## src/rtl/regfile_wb_arbiter.sv

```systemverilog
// Write-back arbiter and pending-register scoreboard for the 32x64 register file.
// Define WB_RR_ARB_EN for round-robin arbitration; the default is fixed priority A over B.
module regfile_wb_arbiter #(
    parameter int DW = 64,
    parameter int AW = 5
) (
    input  logic                 clk,
    input  logic                 rst,
    input  logic                 a_valid,
    input  logic [AW-1:0]        a_reg,
    input  logic signed [DW-1:0] a_data,
    output logic                 a_ready,
    input  logic                 b_valid,
    input  logic [AW-1:0]        b_reg,
    input  logic signed [DW-1:0] b_data,
    output logic                 b_ready,
    input  logic                 iss_valid,
    input  logic [AW-1:0]        iss_reg,
    input  logic [AW-1:0]        Rn,
    input  logic [AW-1:0]        Rm,
    output logic                 stall,
    output logic [AW-1:0]        WrReg,
    output logic signed [DW-1:0] WrData,
    output logic                 RfWr,
    output logic [31:0]          busy
);

    localparam logic [AW-1:0] ZERO_REG = AW'(31);

    logic                 a_grant, b_grant;
    logic [AW-1:0]        wr_reg_q, wr_reg_d;
    logic signed [DW-1:0] wr_data_q, wr_data_d;
    logic                 rf_wr_q, rf_wr_d;
    logic [31:0]          busy_q, busy_d;

`ifdef WB_RR_ARB_EN
    // ptr_q = 1 means B was granted last, so A wins the next contention.
    logic ptr_q;

    assign a_grant = a_valid && !rst && (!b_valid || ptr_q);
    assign b_grant = b_valid && !rst && (!a_valid || !ptr_q);

    always_ff @(posedge clk) begin
        if (rst) begin
            ptr_q <= 1'b1;
        end else if (a_grant) begin
            ptr_q <= 1'b0;
        end else if (b_grant) begin
            ptr_q <= 1'b1;
        end
    end
`else
    assign a_grant = a_valid && !rst;
    assign b_grant = b_valid && !a_valid && !rst;
`endif

    always_comb begin
        wr_reg_d  = wr_reg_q;
        wr_data_d = wr_data_q;
        rf_wr_d   = 1'b0;
        if (a_grant) begin
            wr_reg_d  = a_reg;
            wr_data_d = a_data;
            rf_wr_d   = (a_reg != ZERO_REG);
        end else if (b_grant) begin
            wr_reg_d  = b_reg;
            wr_data_d = b_data;
            rf_wr_d   = (b_reg != ZERO_REG);
        end

        // Clear applies first so a same-edge issue to the same register keeps it pending.
        busy_d = busy_q;
        if (rf_wr_q) begin
            busy_d[wr_reg_q] = 1'b0;
        end
        if (iss_valid && (iss_reg != ZERO_REG)) begin
            busy_d[iss_reg] = 1'b1;
        end
        busy_d[31] = 1'b0;
    end

    always_ff @(posedge clk) begin
        if (rst) begin
            wr_reg_q  <= '0;
            wr_data_q <= '0;
            rf_wr_q   <= 1'b0;
            busy_q    <= '0;
        end else begin
            wr_reg_q  <= wr_reg_d;
            wr_data_q <= wr_data_d;
            rf_wr_q   <= rf_wr_d;
            busy_q    <= busy_d;
        end
    end

    assign a_ready = a_grant;
    assign b_ready = b_grant;
    assign stall   = busy_q[Rn] | busy_q[Rm];
    assign WrReg   = wr_reg_q;
    assign WrData  = wr_data_q;
    assign RfWr    = rf_wr_q;
    assign busy    = busy_q;

endmodule
```

## config.mk

```make
export PLATFORM = asap7
export DESIGN_NAME = regfile_wb_arbiter
export DESIGN_NICKNAME = d
export VERILOG_FILES = /design/src/rtl/regfile_wb_arbiter.sv
export SDC_FILE = /design/constraint.sdc
export NUM_CORES = 1
export LEC_CHECK = 0
export BUFFER_PORTS_ARGS = -buffer_cell BUFx3_ASAP7_75t_R
export CAP_MARGIN = 20
export CORE_ASPECT_RATIO = 0.5
export CORE_MARGIN = 0.5
export CORE_UTILIZATION = 35
export CORNER = WC
export DETAILED_ROUTE_END_ITERATION = 10
export GPL_ROUTABILITY_DRIVEN = 0
export MAX_ROUTING_LAYER = M5
export SLEW_MARGIN = 20
export SYNTH_ARGS = -nofsm -noshare
export SYNTH_HDL_FRONTEND = slang
export SYNTH_SLANG_ARGS = --single-unit
```

## constraint.sdc

```tcl
# times in ps, capacitances in fF
create_clock -name clk -period 1130 [get_ports clk]
set_input_delay 169.5 -clock clk [delete_from_list [all_inputs] [get_ports clk]]
set_output_delay 169.5 -clock clk [all_outputs]
set_load 5 [all_outputs]
```

==> flow_metrics.tcl, run 1 <==
set metrics [dict create \
    max_cap_violations 0 \
    holdWs_ps 97.3 \
    syn_inst 828 \
    drc 0 \
    die_area_sq_um 293 \
    initial_core_util_pct 36.0 \
    async_reset_ff_share_pct 0 \
    drive_above_1_share_pct 49.0 \
    fin_crit_ps 715 \
    status "finished clean" \
    num_antenna_cells 0 \
    endpoint_kind "output port" \
    clk_pin_slew_worst_paths_ps 29 \
    synth.area.top_cells "DFFHQNx1 (33%), OA211x2 (12%), NOR2x1 (9.5%)" \
    crit_slowest_cell "OA211x2" \
    ys_top_cells_by_count "INVx1 (118), BUFx2 (112), DFFHQNx1 (101)" \
    hold_path_depth 2 \
    vias 7497 \
    finalSetupViolCount 0 \
    finalHoldViolations 0 \
    p_per_area_mw_per_mm2 1920 \
    slew_violations 0 \
    grt_usage_pct 12.3 \
    fin_util_pct 43.6 \
    clk_latency_ps 80 \
    rsz0062_at_grt "no" \
    slowest_delay_ps 70 \
    grt_pass1_wl_mm 3.51 \
    hp-class "flop to flop" \
    drt-initial-drc-count 202 \
    worstPathCellList "BUFx3, INVx1, OA211x2, OR3x1, AND3x1, OR3x1, AO22x2, BUFx3" \
    grt_max_degree 75 \
    hold_end "busy[0]$_SDFF_PP0_" \
    syn_to_final_growth_pct 21.0 \
    numClockSinks 101 \
    cellLeakagePower_nw 1480 \
    grt_pass1_vias 7312 \
    synth.most_common_cell "INVx1" \
    finalCritPeriodShare_pct 63.2 \
    worstPathRequired_ps 961 \
    reg2reg_from "WrReg[1]$_SDFFE_PP0P_" \
    yosys.area.top_type "DFFHQNx1" \
    yosys.cell_types.count 24 \
    dpl.hpwl_mm 1.73 \
    finalNetCount 1143 \
    wl_m4_um 174 \
    synth_warnings 1 \
    fin_setup_tns_ps 0 \
    die_h_um 12.4 \
    tightest_slew_ps 255 \
    drt-total-wl_mm 2.30 \
    arrival_ps 545 \
    synthFlopType "DFFHQNx1" \
    htree_levels 3 \
    m2Wirelength_um 848 \
    fillers 1342 \
    portBuffers 261 \
    syn_area_per_cell_sq_um 0.109 \
    wl_m3_mm 1.01 \
    ys_ff_latch 101 \
    fmax_mhz 1400 \
    die_w_um 23.7 \
    drtAntennaViolNets 0 \
    rows 41 \
    root_buffer "BUFx8" \
    ctsHoldBuffers 0 \
    netlist_area_sq_um 90.4 \
    vias_per_cell 6.99 \
    cp-start-kind "input pin" \
    skew_ps 4.22 \
    worstSetupPathType "input pin to output port" \
    cp_max_fo 26 \
    r2r_cells 5 \
    synth_nets 986 \
    cts_tree "built" \
    wl_per_cell_um 2.14 \
    setup_slack_ps 415 \
    rrSetupSlack_ps 800 \
    relSlewSlack_pct 20.4 \
    cts_setup_buffers 0 \
    io_pins 263 \
    ys_seq_area_share_pct 32.6 \
    cts_buffers 9 \
    ir_drop_v 0.000742 \
    r2r_end "busy[26]$_SDFF_PP0_" \
    coreArea_sq_um 251 \
    clockBufferDepth 2 \
    worstHoldStart "busy[0]$_SDFF_PP0_" \
    dr.pass1.iters 4 \
    grt-ovfl-total 0 \
    cts_resized 0 \
    synth.top_cell.area_share_pct 32.6 \
    place_worst_setup_slack_ps 420 \
]
[sequential cells by signal, summed over array words and instances (netlist names)]
name / cells
WrData: 64
RfWr: 1
WrReg: 5
busy: 31
[final cells by class]
class	instances	area [sq um]	area share (%)
tap	82	2.39	2.19
inverter	118	5.19	4.74
clock inverter	2	0.146	0.133
clock buffer	14	2.29	2.09
timing repair buffer	265	23.2	21.2
tie	1	0.0437	0.0400
sequential	101	29.5	26.9
multi-input combinational	489	46.7	42.6
[through the flow]
stage                     cell area, sq um  power (W)  instances
final                                  109   0.000210       1072
after global routing                   109   0.000216       1072
after CTS                              109   0.000211       1072
after detailed placement               107   0.000153       1056
after global placement                 107   0.000153       1056
after floorplan                       90.4   0.000137        828
[cells by family (layout without fill, tap and decap cells)]
kind of cell / Yosys count / in the layout / share of synthesized area [%]
compound gates: 172 / 172 / 20.7
buf+inv: 237 / 399 / 15.7
flops: 101 / 101 / 32.6
other cells: 1 / 1 / 0.0484
simple gates: 317 / 317 / 30.9
[power breakdown]
part | internal, W | leakage [nW] | switching (W)
logic | 0.0000296 | 1160 | 0.0000274
clock network | 0.0000307 | 45.0 | 0.0000288
registers | 0.0000880 | 280 | 0.00000353
total | 0.000148 | 1480 | 0.0000597
[metal layers]
layer / share of wire, % / track usage (%)
M7: 0 / -
M4: 7.6 / 3.01
M6: 0 / -
M3: 44 / 17.6
M5: 11 / 6.19
M2: 37 / 20.0
[worst max-delay path: cells and delay by family]
| kind | cells | cell delay [ps] |
|---|---|---|
| AO/OA/AOI/OAI | 2 | 111 |
| AND/OR/NAND/NOR | 3 | 115 |
| buffers and inverters | 3 | 144 |
[worst max-delay path by stage]
stage,from,to,slack (ps),cells past startpoint
2_1_floorplan,Rn[0],stall,508,8
4_1_cts,Rn[0],stall,420,8
5_1_grt,Rn[0],stall,408,8
6_report,Rn[0],stall,415,8
3_3_place_gp,Rn[0],stall,425,8
3_5_place_dp,Rn[0],stall,420,8
[placed cells by master, fill, tap and decap left out]
cell,count
AO22x2,1
DFFHQNx1,101
AND3x1,18
AND4x1,1
TIELOx1,1
OR4x1,6
NOR2x1,98
BUFx8,9
BUFx5,1
BUFx3,260
OR5x1,2
BUFx2,4
AND5x1,1
BUFx4f,2
AO221x1,1
OA211x2,93
NAND2x1,26
AND2x2,77
AOI221x1,2
BUFx6f,1
AO21x1,38
INVx2,2
OAI21x1,1
INVx3,2
OA21x2,31
OR3x1,88
BUFx10,2
AOI21x1,5
INVx1,116
No activity file was read; power rests on OpenSTA's default activity.
==> inputs of run 2 (changes only) <==
ABC_AREA = 1   (was not set)
clock period = 670 ps   (was 1130 ps; I/O delays follow)
==> run 2 against run 1 <==
Net effect:
- first-iteration DRC count down 3.0%
- worst hold slack got worse by 36 ps
- non-clock buffer count up 2
- clock skew is 0.21 ps higher
- via count down 2.6%
- highest routed layer unchanged
==> flow_metrics.tcl, run 2 <==
set metrics [dict create \
    finalCritPeriodShare_pct 79.3 \
    swShare_pct 27.4 \
    cts_tree "built" \
    htree_levels 3 \
    yosys.area.top_type "DFFHQNx1" \
    synth.most_common_cell "INVx1" \
    multi_input_area_sq_um 46.7 \
    clockBufferDepth 2 \
    placed_area_sq_um 109 \
    coreArea_sq_um 247 \
    p_int_w 0.000265 \
    finalHoldViolations 0 \
    die_w_um 23.4 \
    cts_resized 0 \
    slew_violations 0 \
    ys_ff_latch 101 \
    worstSetupPathType "input pin to output port" \
    syn_area_per_cell_sq_um 0.113 \
    finalSetupViolCount 0 \
    yosys.cell_types.count 26 \
    drc 0 \
    fin_setup_tns_ps 0 \
    drt-initial-drc-count 196 \
    max_cap_violations 0 \
    ys_top_cells_by_count "INVx1 (147), DFFHQNx1 (101), AOI21x1 (82)" \
    ctsHoldBuffers 0 \
    drive_above_1_share_pct 37.0 \
    reg2reg_from "WrReg[3]$_SDFFE_PP0P_" \
    synth.area.top_cells "DFFHQNx1 (34%), AOI21x1 (11%), NAND2x1 (7.9%)" \
    fmax_mhz 1880 \
    rows 41 \
    relSlewSlack_pct 34.5 \
    drtAntennaViolNets 0 \
    finalNetCount 1156 \
    fin_cells 1085 \
    regArea_sq_um 29.5 \
    r2r_end "busy[25]$_SDFF_PP0_" \
    synth_nets 932 \
    clkPwrFrac_pct 33.5 \
    async_reset_ff_share_pct 0 \
    cp-start-kind "input pin" \
    cellLeakagePower_nw 1520 \
    grt_pass1_wl_mm 3.46 \
    wl_per_cell_um 2.03 \
    numClockSinks 101 \
    tightest_slew_ps 210 \
    worstPathRequired_ps 570 \
    grt_max_degree 74 \
    skew_ps 4.43 \
    io_pins 263 \
    synth.top_cell.area_share_pct 33.6 \
    final_cell_mix "BUFx3 (264), INVx1 (147), DFFHQNx1 (101), AOI21x1 (82), NAND2x1 (79)" \
    num_antenna_cells 0 \
    grt_pass1_vias 7296 \
    fillers 1322 \
    dr.pass1.iters 4 \
    vias_per_cell 6.73 \
    endpoint_kind "output port" \
    fin_crit_ps 531 \
    netlist_area_sq_um 87.6 \
    syn_inst 774 \
    final_common_cell "BUFx3" \
    wl_m4_um 161 \
    post-route-cell-area_sq_um 112 \
    dp_cells 1069 \
    rsz0062_at_grt "no" \
    ys_seq_area_share_pct 33.6 \
    grt_usage_pct 12.2 \
    m2Wirelength_um 835 \
    root_buffer "BUFx8" \
    vias 7303 \
    die_h_um 12.2 \
    portBuffers 261 \
    grt-ovfl-total 0 \
    initial_core_util_pct 35.5 \
    pwr-share-seq_pct 41.3 \
    status "finished clean" \
    worstHoldStart "a_reg[4]" \
    ir_drop_v 0.00168 \
    cp_max_fo 23 \
    drt-total-wl_mm 2.20 \
    clk_pin_slew_worst_paths_ps 29 \
    p_switching_w 0.000101 \
    syn_to_final_growth_pct 28.2 \
    arrival_ps 431 \
    largest_reg_flops 64 \
    wl_m3_mm 1.04 \
    rrSetupSlack_ps 387 \
    dpl.hpwl_mm 1.71 \
    r2r_cells 4 \
    synthFlopType "DFFHQNx1" \
    hp-class "input pin to flop" \
    power_frac_comb_pct 25.2 \
    cts_buffers 9 \
    crit_path_end "stall" \
    die_area_sq_um 285 \
    crit_path_start "Rn[0]" \
    cts_setup_buffers 0 \
    fin_util_pct 45.5 \
    clk_latency_ps 81 \
    p_per_area_mw_per_mm2 3270 \
    synth_warnings 1 \
]
## run 2: changes by cell type after synthesis, sizes merged, moves of 39 or more
cell,previous run,this run
OA211,93,0
OR3,88,1
NOR2,98,14
AOI21,5,82
BUF,119,54
NAND2,26,79
AND3,18,59
AO21,38,77
## run 2: power by group through the flow
stage	Clock (W)	Combinational [W]	Sequential [W]
2_1_floorplan	0	0.0000629	0.000156
3_3_place_gp	0	0.0000925	0.000157
3_5_place_dp	0	0.0000927	0.000157
4_1_cts	0.000125	0.0000930	0.000152
5_1_grt	0.000129	0.0000966	0.000152
6_report	0.000123	0.0000926	0.000152
## run 2: kinds of logic (layout without fill, tap and decap cells)
logic type	after synthesis	count (layout)	share of synthesized area, %
flip-flops	101	101	33.6
AND/OR/NAND/NOR	209	209	21.2
AO/OA/AOI/OAI	254	254	32.1
other	1	1	0.0499
buffers and inverters	209	438	13.1
## run 2: cell type report
| cell class | count | share of cell area (%) |
|---|---|---|
| Multi-Input combinational cell | 463 | 41.6 |
| Sequential cell | 101 | 26.2 |
| Timing Repair Buffer | 267 | 20.9 |
| Inverter | 155 | 6.18 |
| Clock buffer | 15 | 2.71 |
| Tap cell | 82 | 2.13 |
| Clock inverter | 1 | 0.286 |
| Tie cell | 1 | 0.0390 |
## run 2: how the worst min path moves through the flow
stage	to	slack, ps	cells past startpoint
after CTS	RfWr$_SDFF_PP0_	58	3
final	RfWr$_SDFF_PP0_	62	3
after global routing	RfWr$_SDFF_PP0_	57	3
after detailed placement	busy[14]$_SDFF_PP0_	98	2
after global placement	busy[6]$_SDFF_PP0_	97	2
after floorplan	busy[10]$_SDFF_PP0_	94	2
## run 2: worst max-delay path, stage by stage
cell	delay, ps
BUFx3	61
INVx2	62
NAND2x1	34
AOI21x1	22
NAND2x1	24
AOI21x1	21
NAND2x1	26
OAI21x1	23
OAI21x1	14
BUFx3	37
## run 2: metal layers
layer,part of all wire [%],global-route usage [%],up-vias
M4,7.3,3.64,196
M1,-,-,2984
M7,0,-,-
M2,38,19.2,3701
M5,7.3,4.26,0
M6,0,-,0
M3,47,19.0,422
## run 2: stage by stage
stage               power (W)  hold slack, ps  setup slack, ps
floorplan            0.000219            94.5              237
global placement     0.000249            96.6              111
detailed placement   0.000249            98.4              111
CTS                  0.000369            57.5              141
global route         0.000378            56.7              124
finish               0.000367            61.5              139
==> inputs of run 3 (changes only) <==
clock period = 435 ps   (was 670 ps; I/O delays follow)
==> run 3 against run 2 <==
Net effect:
- core utilization hardly changed
- sequential share of layout area about the same
- clock power increased by 20%
- critical path type is now flop to output port
- the run now ends with setup timing unresolved
- register-to-register slack lost 240 ps
- highest routed layer unchanged
- non-clock buffer count rose by 10
- global-route usage decreased by 0.092 points
- combinational power is 54% higher
==> flow_metrics.tcl, run 3 (synthesized netlist as in run 2, its figures left out) <==
set metrics [dict create \
    dpl.hpwl_mm 1.72 \
    drt-total-wl_mm 2.18 \
    grt_pass1_vias 7377 \
    numClockSinks 101 \
    cts_buffers 9 \
    cp_max_fo 3 \
    finalHoldViolations 0 \
    syn_to_final_growth_pct 28.1 \
    ir_drop_v 0.00219 \
    vias 7367 \
    die_area_sq_um 285 \
    hold_path_depth 3 \
    cp-start-kind "flop" \
    violations "setup timing" \
    tightest_slew_ps 200 \
    hold_end "RfWr$_SDFF_PP0_" \
    io_pins 263 \
    fillers 1330 \
    finalNetCount 1166 \
    num_antenna_cells 0 \
    endpoint_kind "output port" \
    setup_slack_ps -18.9 \
    grt_usage_pct 12.1 \
    finalSetupViolCount 1 \
    cellLeakagePower_nw 1520 \
    max_cap_violations 0 \
    relSlewSlack_pct 37.4 \
    final_cell_mix "BUFx3 (264), INVx1 (146), DFFHQNx1 (101), AOI21x1 (82), NAND2x1 (79)" \
    rows 41 \
    coreArea_sq_um 247 \
    fmax_mhz 2200 \
    total_power_w 0.000525 \
    ctsHoldBuffers 0 \
    status "finished with violations" \
    final_common_cell "BUFx3" \
    placed_area_sq_um 110 \
    r2r_end "busy[29]$_SDFF_PP0_" \
    wl_m4_um 175 \
    clk_pin_slew_worst_paths_ps 27 \
    place_worst_setup_slack_ps 21.0 \
    fin_crit_ps 454 \
    r2r_cells 4 \
    drt-initial-drc-count 213 \
    drive_above_1_share_pct 37.6 \
    root_buffer "BUFx8" \
    grt_pass1_wl_mm 3.47 \
    grt-ovfl-total 0 \
    rrSetupSlack_ps 145 \
    reg2reg_from "WrReg[0]$_SDFFE_PP0P_" \
    vias_per_cell 6.73 \
    dp_cells 1074 \
    grt_max_degree 68 \
    htree_levels 3 \
    dr.pass1.iters 4 \
    skew_ps 4.34 \
    slew_violations 0 \
    die_h_um 12.2 \
    portBuffers 261 \
    worstHoldStart "a_reg[4]" \
    wl_m3_mm 1.02 \
    rsz0062_at_grt "yes" \
    arrival_ps 389 \
    post-route-cell-area_sq_um 112 \
    drtAntennaViolNets 0 \
    worstSetupPathType "flop to output port" \
    hp-class "input pin to flop" \
    m2Wirelength_um 831 \
    wl_per_cell_um 2.00 \
    initial_core_util_pct 35.5 \
    cts_tree "built" \
    clk_latency_ps 79 \
    drc 0 \
    fin_cells 1094 \
    worstPathRequired_ps 370 \
    largest_reg_flops 64 \
    die_w_um 23.4 \
    p_per_area_mw_per_mm2 4670 \
    finalCritPeriodShare_pct 104 \
    clockBufferDepth 2 \
]
==> run 3: cell type report <==
type                    instances  area [sq um]  share of cell area, %
tie cells                       1        0.0437                 0.0390
well taps                      82          2.39                   2.13
flip-flops and latches        101          29.5                   26.2
clock buffers                  13          2.17                   1.94
clock inverters                 2         0.175                  0.156
inverters                     155          6.95                   6.20
multi-input cells             463          46.7                   41.6
repair buffers                277          24.4                   21.7
==> run 3: worst max-delay path, cell delays in order (launching register included) <==
cell      delay [ps]
DFFHQNx1         101
INVx1             27
AO21x1            36
AO21x1            36
NAND2x1           19
NAND2x1           17
AOI21x1           21
OAI21x1           15
BUFx3             38
==> run 3: power by group <==
| group | leakage, nW | total (W) | switching (W) | internal, W |
|---|---|---|---|---|
| Clock | 43.8 | 0.000148 | 0.0000708 | 0.0000770 |
| Sequential | 268 | 0.000234 | 0.00000381 | 0.000230 |
| Combinational | 1210 | 0.000143 | 0.0000748 | 0.0000672 |
==> run 3: timing repair <==
| action | 4_1_cts | 5_1_grt |
|---|---|---|
| pin swaps | 0 | 0 |
| setup buffers | 1 | 4 |
| endpoints found under the setup margin | 1 | 1 |
| resized for setup | 0 | 1 |
==> run 3: metrics by stage <==
| stage | TNS [ps] | utilization (%) | hold WS, ps |
|---|---|---|---|
| floorplan | 0 | - | 87.4 |
| global placement | 0 | 44.4 | 96.9 |
| detailed placement | 0 | 44.4 | 97.9 |
| CTS | -19.2 | 45.3 | 23.5 |
| global route | -34.1 | 45.5 | 21.2 |
| finish | -18.9 | 45.5 | 26.9 |
==> run 3: worst max-delay path by stage <==
stage | start | slack, ps | end | cells after the start
after floorplan | busy[17]$_SDFF_PP0_ | 69 | stall | 7
after global placement | Rn[0] | 22 | stall | 10
after detailed placement | Rn[0] | 21 | stall | 10
after CTS | busy[17]$_SDFF_PP0_ | -19 | stall | 8
after global routing | busy[17]$_SDFF_PP0_ | -34 | stall | 8
final | busy[17]$_SDFF_PP0_ | -19 | stall | 8
==> run 3: per-layer routing <==
metal	vias up	global-route usage, %	share of wire (%)
M2	3728	19.6	38
M6	0	-	0
M4	197	3.85	8.0
M7	-	-	0
M1	3003	-	-
M5	0	4.07	7.0
M3	439	18.3	47
